### src/rtl/pulse_mixer_dac.sv
// Two-channel pulse mixer: nonlinear table mix, sampled one-pole low-pass and
// a first-order sigma-delta bitstream for an external RC reconstruction filter.
module pulse_mixer_dac #(
  parameter int SAMPLE_DIV   = 16,
  parameter int FILTER_SHIFT = 2
) (
  input  logic       clk,
  input  logic       rst,
  input  logic [3:0] pulse1_in,
  input  logic [3:0] pulse2_in,
  input  logic       mute,
  output logic       sample_strobe,
  output logic [7:0] mix_out,
  output logic       dac_out
);

  localparam int CW = (SAMPLE_DIV > 1) ? $clog2(SAMPLE_DIV) : 1;
  localparam int AW = 8 + FILTER_SHIFT;
  localparam logic [CW-1:0] CNT_LAST = CW'(SAMPLE_DIV - 1);

  logic [CW-1:0] cnt;
  logic [CW-1:0] cnt_next;
  logic          strobe;
  logic [4:0]    sum;
  logic [7:0]    mix;
  logic [7:0]    mix_rom;
  logic [AW-1:0] acc;
  logic [AW-1:0] acc_next;
  logic [7:0]    sd;
  logic [8:0]    sd_sum;

  // Strobe is registered so it reads 0 throughout reset even when SAMPLE_DIV=1.
  always_comb begin
    cnt_next = (cnt == CNT_LAST) ? '0 : cnt + CW'(1);
  end

  always_ff @(posedge clk or posedge rst) begin
    if (rst) begin
      cnt    <= '0;
      strobe <= 1'b0;
    end else begin
      cnt    <= cnt_next;
      strobe <= (cnt_next == CNT_LAST);
    end
  end

  assign sample_strobe = strobe;

  always_ff @(posedge clk or posedge rst) begin
    if (rst) begin
      sum <= '0;
      mix <= '0;
    end else begin
      sum <= mute ? 5'd0 : ({1'b0, pulse1_in} + {1'b0, pulse2_in});
      mix <= mix_rom;
    end
  end

  // round(255 * T(n)/T(30)), T(n) = 95.52/(8128/n + 100)
  always_comb begin
    mix_rom = 8'd255;
    case (sum)
      5'd0:  mix_rom = 8'd0;
      5'd1:  mix_rom = 8'd11;
      5'd2:  mix_rom = 8'd23;
      5'd3:  mix_rom = 8'd34;
      5'd4:  mix_rom = 8'd44;
      5'd5:  mix_rom = 8'd55;
      5'd6:  mix_rom = 8'd65;
      5'd7:  mix_rom = 8'd75;
      5'd8:  mix_rom = 8'd85;
      5'd9:  mix_rom = 8'd94;
      5'd10: mix_rom = 8'd104;
      5'd11: mix_rom = 8'd113;
      5'd12: mix_rom = 8'd122;
      5'd13: mix_rom = 8'd130;
      5'd14: mix_rom = 8'd139;
      5'd15: mix_rom = 8'd147;
      5'd16: mix_rom = 8'd156;
      5'd17: mix_rom = 8'd164;
      5'd18: mix_rom = 8'd171;
      5'd19: mix_rom = 8'd179;
      5'd20: mix_rom = 8'd187;
      5'd21: mix_rom = 8'd194;
      5'd22: mix_rom = 8'd201;
      5'd23: mix_rom = 8'd209;
      5'd24: mix_rom = 8'd216;
      5'd25: mix_rom = 8'd222;
      5'd26: mix_rom = 8'd229;
      5'd27: mix_rom = 8'd236;
      5'd28: mix_rom = 8'd242;
      5'd29: mix_rom = 8'd249;
      5'd30: mix_rom = 8'd255;
      default: mix_rom = 8'd255;
    endcase
  end

  // Intermediate wrap is harmless: the true result never exceeds 255<<S.
  always_comb begin
    acc_next = acc + AW'(mix) - (acc >> FILTER_SHIFT);
  end

  always_ff @(posedge clk or posedge rst) begin
    if (rst) begin
      acc <= '0;
    end else if (strobe) begin
      acc <= acc_next;
    end
  end

  assign mix_out = acc[AW-1:FILTER_SHIFT];

  always_comb begin
    sd_sum = {1'b0, sd} + {1'b0, mix_out};
  end

  always_ff @(posedge clk or posedge rst) begin
    if (rst) begin
      sd      <= '0;
      dac_out <= 1'b0;
    end else begin
      sd      <= sd_sum[7:0];
      dac_out <= sd_sum[8];
    end
  end

endmodule

### config.mk
export PLATFORM = asap7
export DESIGN_NAME = pulse_mixer_dac
export DESIGN_NICKNAME = d
export VERILOG_FILES = /design/src/rtl/pulse_mixer_dac.sv
export SDC_FILE = /design/constraint.sdc
export NUM_CORES = 1
export LEC_CHECK = 0
export BUFFER_PORTS_ARGS = -buffer_cell BUFx2_ASAP7_75t_R
export CORE_UTILIZATION = 65
export CORNER = BC
export CTS_BUF_LIST = BUFx16f_ASAP7_75t_R
export DETAILED_ROUTE_END_ITERATION = 8
export GPL_ROUTABILITY_DRIVEN = 0
export PLACE_DENSITY = 0.87
export SKIP_LAST_GASP = 1
export SLEW_MARGIN = 20
export SYNTH_ARGS = -nofsm -noshare
export SYNTH_HDL_FRONTEND = slang
export SYNTH_SLANG_ARGS = --single-unit
### constraint.sdc
# times in ps, capacitances in fF
create_clock -name clk -period 440 [get_ports clk]
set_input_delay 132 -clock clk [delete_from_list [all_inputs] [get_ports clk]]
set_output_delay 132 -clock clk [all_outputs]
set_load 3 [all_outputs]
==> run_results.csv, run 1 <==
group,metric,value,unit
timing,worst_pin_slew,222,ps
logic_synthesis,synth_xor_area_share,13.3,%
timing,holdWs,41.6,ps
detailed_routing,drtIter0Drc,54,
timing,max_slew_margin,30.6,%
timing,min_period_over_period,73.4,%
global_route,grt_overflow,0,
detailed_routing,drc,0,
global_route,grt_pass1_vias,2209,
logic_synthesis,synth.area.top_cells,"DFFASRHQNx1, FAx1, XNOR2x2, AO21x1, XOR2x2",
critical_path,worstPathRequired,455,ps
detailed_routing,ant_nets,0,
critical_path,crit_path_start_kind,"flip-flop",
global_route,grt_pass1_wl,972,µm
timing,slew_viol_final,0,
cts,clock_latency,31,ps
cts,cts_sinks,37,
logic_synthesis,synth_top_area_share,37.2,%
power_and_ir_drop,cellLeakagePower,23.4,nW
cts,clk_path_buf_depth,2,
run,maxCapViolCount,0,
logic_synthesis,synth_compound_area_share,14.9,%
logic_synthesis,synth_comb_area_leader,"compound AO/OA/AOI/OAI gates",
logic_synthesis,yosys.area_share.simple,14.3,%
logic_synthesis,yosys_warnings,1,
global_route,gr-usage-all-layers,8.26,%
placement,place_area,40.8,µm²
detailed_routing,drt_first_pass_iters,2,
critical_path,crit_fanout,5,
logic_synthesis,yosysTopAreaCell,"DFFASRHQNx1",
cells_and_area,final_util,77.3,%
timing,max_freq,3100,MHz
detailed_routing,routedWlPerCell,1.56,µm
timing,fin_skew,1.97,ps
critical_path,path_class,"flip-flop to flip-flop",
cts,cts_resized,0,
power_and_ir_drop,p_per_area,29100,nW/µm²
cts,cts_setup_buffers,0,
detailed_routing,vias,2341,
logic_synthesis,seq_area_frac_synth,37.2,%
worst_hold_path,worstHoldPathType,"flip-flop to flip-flop",
floorplanning,die_area,92.4,µm²
logic_synthesis,ys_ff_latch,37,
logic_synthesis,synthCells,264,
floorplanning,ioPinCount,21,
power_and_ir_drop,vdd_drop_max,6.32,mV
timing,final-setup-viol-count,0,
floorplanning,die_w,9.61,µm
timing,setup_tns,0,ps
detailed_routing,postRouteWirelength,566,µm
cells_and_area,n_antenna_cell,0,
timing,fin_crit,323,ps
cts,cts_made_buffers,5,
floorplanning,core-area,55.1,µm²
cts,cts_root_buffer,"BUFx16f",
logic_synthesis,synth_adder_area_share,12.1,%
detailed_routing,vias_per_cell,6.47,
run_status,status,"finished, final reports clean",
cells_and_area,drive_gt1_share,33.1,%
placement,dp_hpwl,432,µm
logic_synthesis,async_reset_ff_share,100,%
cells_and_area,fin_area,42.6,µm²
global_route,grt_start_max_net_pins,38,
cts,cts_hold_buf,0,
critical_path,end_kind,"flip-flop",
critical_path,arrival,338,ps
floorplanning,start_util,68.4,%
logic_synthesis,syn_area,37.7,µm²
placement,portBuffers,20,
timing,finalHoldViolCount,0,
logic_synthesis,avgSynthCellArea,0.143,µm²
cts,cts-htree-levels,2,
cells_and_area,nNetsFinal,332,
timing,rsz0062_at_grt,"false",
cells_and_area,syn2layout_area_growth,13.0,%
cts,path_clk_slew,9,ps
cts,cts_tree,"built",
power_and_ir_drop,p_total,1.24,mW
logic_synthesis,ys.flop_type,"DFFASRHQNx1",
logic_synthesis,synthDistinctLibCells,31,
floorplanning,rows,27,
floorplanning,die_y,9.61,µm
==> stage by stage <==
| stage | setup WS, ps | instances |
|---|---|---|
| detailed placement | 121 | 354 |
| global route | 107 | 362 |
| global placement | 129 | 354 |
| floorplan | 139 | 300 |
| finish | 117 | 362 |
| CTS | 118 | 362 |
==> metal layers <==
metal	wire [µm]	global-route usage [%]
M6	0	0
M5	13	2.29
M3	306	17.8
M2	194	17.3
M7	0	0
M4	52	2.83
==> cell usage after synthesis, types with 6 or more instances <==
cell type,number
DFFASRHQNx1,37
INVx1,35
AO21x1,25
BUFx2,19
XNOR2x2,17
FAx1,14
AND2x2,13
MAJx2,13
XOR2x2,12
NOR2x1,11
NAND2x1,9
AND3x1,7
OR2x2,7
OR3x1,7
OA21x2,6
==> state kept, by name, summed over array words and instances, names as in the netlist <==
name           cells
cnt                4
sum                5
dac_out            1
mix                8
acc               10
sd                 8
sample_strobe      1
==> cells by family after synthesis <==
| family | count (synthesis) |
|---|---|
| fa+ha+maj | 27 |
| flops | 37 |
| compound gates | 52 |
| other cells | 1 |
| buf+inv | 56 |
| simple gates | 60 |
| xor+xnor | 31 |
==> worst paths after layout <==
| kind | from | end | slack (ps) | cells past startpoint |
|---|---|---|---|---|
| max reg2reg | acc[3] | acc[8] | 117 | 10 |
| min reg2reg | cnt[0] | cnt[0] | 42 | 0 |
| max | acc[3] | acc[8] | 117 | 10 |
| max in group asynchronous | rst | acc[3] | 248 | 2 |
| min | cnt[0] | cnt[0] | 42 | 0 |
| min in group asynchronous | rst | cnt[2] | 156 | 2 |
==> final cells by class <==
cell class                      count  area, µm²
Sequential cell                    37       14.0
Inverter                           36       1.59
Clock buffer                        5       1.60
Clock inverter                      3      0.175
Tap cell                           54       1.57
Multi-Input combinational cell    170       20.5
Fill cell                         257       12.5
Timing Repair Buffer               20       1.46
Tie cell                           37       1.62
==> layout by cell type, fill, tap and decap left out <==
cell	count
TIEHIx1	37
DFFASRHQNx1	37
AO22x1	1
OAI21x1	2
AOI22x1	1
INVx1	36
AO222x2	1
OA211x2	3
INVx2	2
XNOR2x1	2
NAND2x1	9
AO21x1	25
FAx1	14
AND2x4	1
AO221x1	5
AND3x1	7
OA21x2	6
AO32x1	5
AND2x2	13
BUFx16f	5
BUFx2	20
INVx3	1
OR2x2	7
AOI21x1	2
XNOR2x2	17
OR3x1	7
OR4x1	1
XOR2x2	12
MAJx2	13
OA31x2	1
AND4x1	4
NOR2x1	11
==> power by group <==
group / internal [mW] / switching [mW] / total [mW]
Sequential: 0.182 / 0.0586 / 0.241
Combinational: 0.480 / 0.358 / 0.838
Clock: 0.106 / 0.0536 / 0.159
Total: 0.767 / 0.470 / 1.24
==> worst max-delay path, stage by stage (launching register included) <==
cell         delay, ps
DFFASRHQNx1         52
INVx1               26
FAx1                68
INVx1               16
FAx1                27
MAJx2               25
AO21x1              19
AO32x1              23
XNOR2x1             18
AND2x4              18
XNOR2x1             15
Power figures use the tool's default switching activity.
==> run 2: changes to the inputs <==
--- a/config.mk
+++ b/config.mk
@@ -6,12 +6,12 @@
 export NUM_CORES = 1
 export LEC_CHECK = 0
 export BUFFER_PORTS_ARGS = -buffer_cell BUFx2_ASAP7_75t_R
-export CORE_UTILIZATION = 65
+export CORE_UTILIZATION = 61
 export CORNER = BC
 export CTS_BUF_LIST = BUFx16f_ASAP7_75t_R
 export DETAILED_ROUTE_END_ITERATION = 8
 export GPL_ROUTABILITY_DRIVEN = 0
-export PLACE_DENSITY = 0.87
+export PLACE_DENSITY = 0.82
 export SKIP_LAST_GASP = 1
 export SLEW_MARGIN = 20
 export SYNTH_ARGS = -nofsm -noshare
==> constraint.sdc (replaced) <==
# times in ps, capacitances in fF
create_clock -name clk -period 330 [get_ports clk]
set_input_delay 99 -clock clk [delete_from_list [all_inputs] [get_ports clk]]
set_output_delay 99 -clock clk [all_outputs]
set_load 3 [all_outputs]
==> run_results.csv, run 2 (synthesis results as in run 1) <==
group,metric,value,unit
timing,min_period_over_period,91.9,%
global_route,gr-usage-all-layers,7.38,%
global_route,grt_overflow,0,
detailed_routing,vias_per_cell,6.29,
timing,rsz0062_at_grt,"false",
critical_path,arrival,319,ps
timing,max_freq,3300,MHz
detailed_routing,ant_nets,0,
floorplanning,rows,28,
cells_and_area,nNetsFinal,337,
cells_and_area,top_regs,"acc: 10 flops, mix: 8 flops, sd: 8 flops",
detailed_routing,postRouteWirelength,535,µm
cells_and_area,largest_register_ffs,10,
cts,cts_made_buffers,5,
detailed_routing,drc,0,
timing,fin_skew,1.99,ps
placement,place_area,41.3,µm²
power_and_ir_drop,vdd_drop_max,8.99,mV
timing,finalHoldViolCount,0,
detailed_routing,routedWlPerCell,1.45,µm
cts,cts_tree,"built",
cts,cts_root_buffer,"BUFx16f",
cells_and_area,fillers,303,
critical_path,crit_fanout,5,
cells_and_area,multi_input_area,20.5,µm²
critical_path,path_class,"flip-flop to flip-flop",
cells_and_area,fin_area,43.1,µm²
cts,clock_latency,31,ps
detailed_routing,drtIter0Drc,21,
run,maxCapViolCount,0,
timing,max_slew_margin,64.9,%
power_and_ir_drop,cellLeakagePower,23.8,nW
floorplanning,ioPinCount,21,
timing,final-setup-viol-count,0,
global_route,grt_start_max_net_pins,20,
timing,worst_pin_slew,112,ps
timing,fin_crit,303,ps
run_status,status,"finished, final reports clean",
critical_path,crit_path_start_kind,"flip-flop",
floorplanning,die_area,97.2,µm²
cts,clk_path_buf_depth,2,
timing,setup_tns,0,ps
cts,cts_resized,0,
detailed_routing,vias,2313,
cells_and_area,n_antenna_cell,0,
power_and_ir_drop,p_per_area,38200,nW/µm²
floorplanning,start_util,63.6,%
detailed_routing,drt_first_pass_iters,3,
cells_and_area,seq_area,14.0,µm²
cts,cts_setup_buffers,0,
cts,path_clk_slew,8,ps
cells_and_area,final_cell_mix,"DFFASRHQNx1, TIEHIx1, INVx1",
timing,slew_viol_final,0,
placement,portBuffers,20,
floorplanning,core-area,59.2,µm²
floorplanning,die_w,9.86,µm
placement,dp_hpwl,428,µm
cts,cts_sinks,37,
cells_and_area,top_register,"acc",
floorplanning,die_y,9.86,µm
global_route,grt_pass1_vias,2174,
global_route,grt_pass1_wl,942,µm
cts,cts_hold_buf,0,
cells_and_area,syn2layout_area_growth,14.3,%
cts,cts-htree-levels,2,
critical_path,end_kind,"flip-flop",
critical_path,worstPathRequired,346,ps
cells_and_area,drive_gt1_share,34.3,%
worst_hold_path,worstHoldPathType,"flip-flop to flip-flop",
run 2: cell count changes in the layout (fill, tap and decap cells not counted):
cell | before | now
INVx4 | 0 | 1
INVx3 | 1 | 0
BUFx3 | 0 | 5
INVx1 | 36 | 35
run 2: path summary, 6_finish.rpt:
kind | startpoint | to | slack, ps | cells past startpoint
max | acc[3] | acc[8] | 27 | 10
min | cnt[0] | cnt[0] | 43 | 0
max reg2reg | acc[3] | acc[8] | 27 | 10
min reg2reg | cnt[0] | cnt[0] | 43 | 0
max in group asynchronous | rst | sd[2] | 168 | 3
min in group asynchronous | rst | cnt[1] | 93 | 2
run 2: routing by layer:
| layer | track usage (%) | vias to the layer above | routed length [µm] |
|---|---|---|---|
| M1 | - | 880 | - |
| M2 | 16.1 | 1311 | 192 |
| M3 | 15.4 | 113 | 286 |
| M4 | 2.25 | 9 | 43 |
| M5 | 2.30 | 0 | 12 |
| M6 | 0 | 0 | 0 |
| M7 | 0 | - | 0 |
run 2: layout make-up:
| class | count | area share, % |
|---|---|---|
| sequential | 37 | 32.6 |
| timing repair buffer | 25 | 4.40 |
| clock buffer | 5 | 3.73 |
| inverter | 36 | 3.69 |
| tap | 56 | 3.79 |
| tie | 37 | 3.76 |
| multi-input combinational | 170 | 47.7 |
| clock inverter | 2 | 0.339 |
run 2: worst max-delay path: stages, from the launching register on:
cell and delay (ps):
DFFASRHQNx1 42, INVx1 21, FAx1 67, INVx1 15, FAx1 27, MAJx2 24, AO21x1 18, AO32x1 23
XNOR2x1 17, AND2x4 18, XNOR2x1 15
run 2: stage by stage:
| step | total power [mW] | utilization, % | cells | hold WS (ps) | setup WS, ps |
|---|---|---|---|---|---|
| 6_report | 1.65 | 72.7 | 368 | 42.7 | 26.7 |
| 5_1_grt | 1.71 | 72.7 | 368 | 44.0 | 15.5 |
| 4_1_cts | 1.65 | 72.7 | 368 | 42.3 | 27.1 |
| 3_5_place_dp | 1.44 | 69.8 | 361 | 44.5 | 30.0 |
| 3_3_place_gp | 1.42 | 69.8 | 361 | 43.6 | 35.1 |
| 2_1_floorplan | 1.36 | - | 300 | 41.1 | 28.9 |
run 2: where the power goes:
part / internal, mW / switching (mW) / total [mW]
logic: 0.649 / 0.483 / 1.13
registers: 0.242 / 0.0628 / 0.305
clock network: 0.140 / 0.0694 / 0.210
total: 1.03 / 0.615 / 1.65
==> run 3: changes to the inputs <==
--- a/config.mk
+++ b/config.mk
@@ -6,12 +6,14 @@
 export NUM_CORES = 1
 export LEC_CHECK = 0
 export BUFFER_PORTS_ARGS = -buffer_cell BUFx2_ASAP7_75t_R
-export CORE_UTILIZATION = 61
+export CELL_PAD_IN_SITES_DETAIL_PLACEMENT = 0
+export CELL_PAD_IN_SITES_GLOBAL_PLACEMENT = 1
+export CORE_UTILIZATION = 49
 export CORNER = BC
 export CTS_BUF_LIST = BUFx16f_ASAP7_75t_R
 export DETAILED_ROUTE_END_ITERATION = 8
 export GPL_ROUTABILITY_DRIVEN = 0
-export PLACE_DENSITY = 0.82
+export PLACE_DENSITY_LB_ADDON = 0.1
 export SKIP_LAST_GASP = 1
 export SLEW_MARGIN = 20
 export SYNTH_ARGS = -nofsm -noshare
==> run_results.csv, run 3 (synthesis results as in run 1) <==
group,metric,value,unit
cells_and_area,multi_input_area,20.5,µm²
cts,clk_path_buf_depth,2,
worst_hold_path,whs_path_depth,0,
floorplanning,start_util,50.2,%
cells_and_area,seq_area,14.0,µm²
cells_and_area,nNetsFinal,338,
timing,final-setup-viol-count,0,
detailed_routing,vias_per_cell,5.91,
floorplanning,rows,32,
cells_and_area,largest_register_ffs,10,
timing,fin_skew,1.79,ps
run_status,status,"finished, final reports clean",
cts,path_clk_slew,9,ps
cells_and_area,n_antenna_cell,0,
cells_and_area,fin_area,43.4,µm²
critical_path,reg2reg_depth,10,
critical_path,crit_start,"acc[3]",
cts,cts_sinks,37,
critical_path,worstPathRequired,347,ps
detailed_routing,drc,0,
cells_and_area,top_regs,"acc: 10 flops, mix: 8 flops, sd: 8 flops",
global_route,grt_pass1_vias,2093,
global_route,grt_overflow,0,
critical_path,r2r_start,"acc[3]",
cells_and_area,syn2layout_area_growth,15.3,%
timing,setup_tns,0,ps
floorplanning,core-area,75.1,µm²
placement,place_area,41.6,µm²
timing,slew_viol_final,0,
floorplanning,die_area,116,µm²
timing,fin_crit,299,ps
global_route,gr-usage-all-layers,6.37,%
cts,cts_root_buffer,"BUFx16f",
timing,finalHoldViolCount,0,
floorplanning,die_w,10.8,µm
critical_path,crit_end,"acc[8]",
critical_path,end_kind,"flip-flop",
detailed_routing,ant_nets,0,
cells_and_area,top_register,"acc",
cts,cts_hold_buf,0,
placement,dp_hpwl,425,µm
cts,cts_resized,0,
floorplanning,ioPinCount,21,
critical_path,rrSetupSlack,31,ps
power_and_ir_drop,cellLeakagePower,24.0,nW
power_and_ir_drop,p_per_area,38000,nW/µm²
cts,cts_setup_buffers,0,
cells_and_area,fillers,408,
critical_path,reg2reg_to,"acc[8]",
timing,rsz0062_at_grt,"false",
power_and_ir_drop,vdd_drop_max,8.90,mV
cts,cts-htree-levels,2,
detailed_routing,drt_first_pass_iters,4,
cells_and_area,final_cell_mix,"DFFASRHQNx1, TIEHIx1, INVx1",
cells_and_area,drive_gt1_share,34.7,%
worst_hold_path,worstHoldPathType,"flip-flop to flip-flop",
run,maxCapViolCount,0,
detailed_routing,vias,2235,
critical_path,arrival,316,ps
detailed_routing,postRouteWirelength,540,µm
global_route,grt_start_max_net_pins,21,
timing,min_period_over_period,90.7,%
timing,worst_pin_slew,103,ps
critical_path,crit_fanout,5,
timing,max_freq,3340,MHz
detailed_routing,drtIter0Drc,61,
cts,cts_made_buffers,5,
cts,clock_latency,31,ps
placement,portBuffers,20,
cts,cts_tree,"built",
timing,max_slew_margin,67.9,%
critical_path,crit_path_start_kind,"flip-flop",
floorplanning,die_y,10.8,µm
critical_path,path_class,"flip-flop to flip-flop",
global_route,grt_pass1_wl,942,µm
detailed_routing,routedWlPerCell,1.43,µm
-- run 3: changes by cell type in the layout (fill, tap and decap cells not counted), sizes merged --
cell and change:
INV +1, BUF +1
-- run 3: worst max-delay path, stage by stage (launching register included) --
cell,delay [ps]
DFFASRHQNx1,41
INVx1,21
FAx1,66
INVx1,15
FAx1,26
MAJx2,24
AO21x1,18
AO32x1,23
XNOR2x1,17
AND2x4,18
XNOR2x1,15
-- run 3: cell type report --
type / instances / area share [%]
well taps: 64 / 4.30
flip-flops and latches: 37 / 32.3
tie cells: 37 / 3.72
clock buffers: 5 / 3.69
repair buffers: 26 / 4.56
multi-input cells: 170 / 47.3
clock inverters: 3 / 0.503
inverters: 36 / 3.66
-- run 3: how the worst min path moves through the flow --
stage | endpoint | slack, ps | startpoint
2_1_floorplan | cnt[0] | 41 | cnt[0]
3_3_place_gp | cnt[0] | 43 | cnt[0]
3_5_place_dp | cnt[0] | 44 | cnt[0]
4_1_cts | cnt[0] | 42 | cnt[0]
5_1_grt | cnt[0] | 42 | cnt[0]
6_report | cnt[0] | 41 | cnt[0]
-- run 3: routing by layer --
layer | vias up | wire length [µm] | GRT usage (%)
M1 | 882 | - | -
M6 | 0 | 0 | 0
M3 | 76 | 286 | 13.0
M2 | 1268 | 209 | 14.4
M7 | - | 0 | 0
M4 | 9 | 31 | 1.94
M5 | 0 | 12 | 1.90
-- run 3: stage by stage --
step / power, mW / setup slack [ps] / instances / util [%] / hold WS, ps
2_1_floorplan: 1.36 / 28.9 / 300 / - / 41.1
3_3_place_gp: 1.43 / 33.8 / 370 / 55.4 / 43.2
3_5_place_dp: 1.44 / 30.6 / 370 / 55.4 / 43.8
4_1_cts: 1.66 / 28.8 / 378 / 57.8 / 41.6
5_1_grt: 1.71 / 18.6 / 378 / 57.8 / 42.2
6_report: 1.65 / 30.8 / 378 / 57.8 / 41.4
-- run 3: power breakdown --
group | leakage (nW) | internal [mW] | switching, mW
sequential | 4.26 | 0.242 | 0.0633
combinational | 18.0 | 0.649 | 0.479
clock | 1.78 | 0.142 | 0.0746
total | 24.0 | 1.03 | 0.617
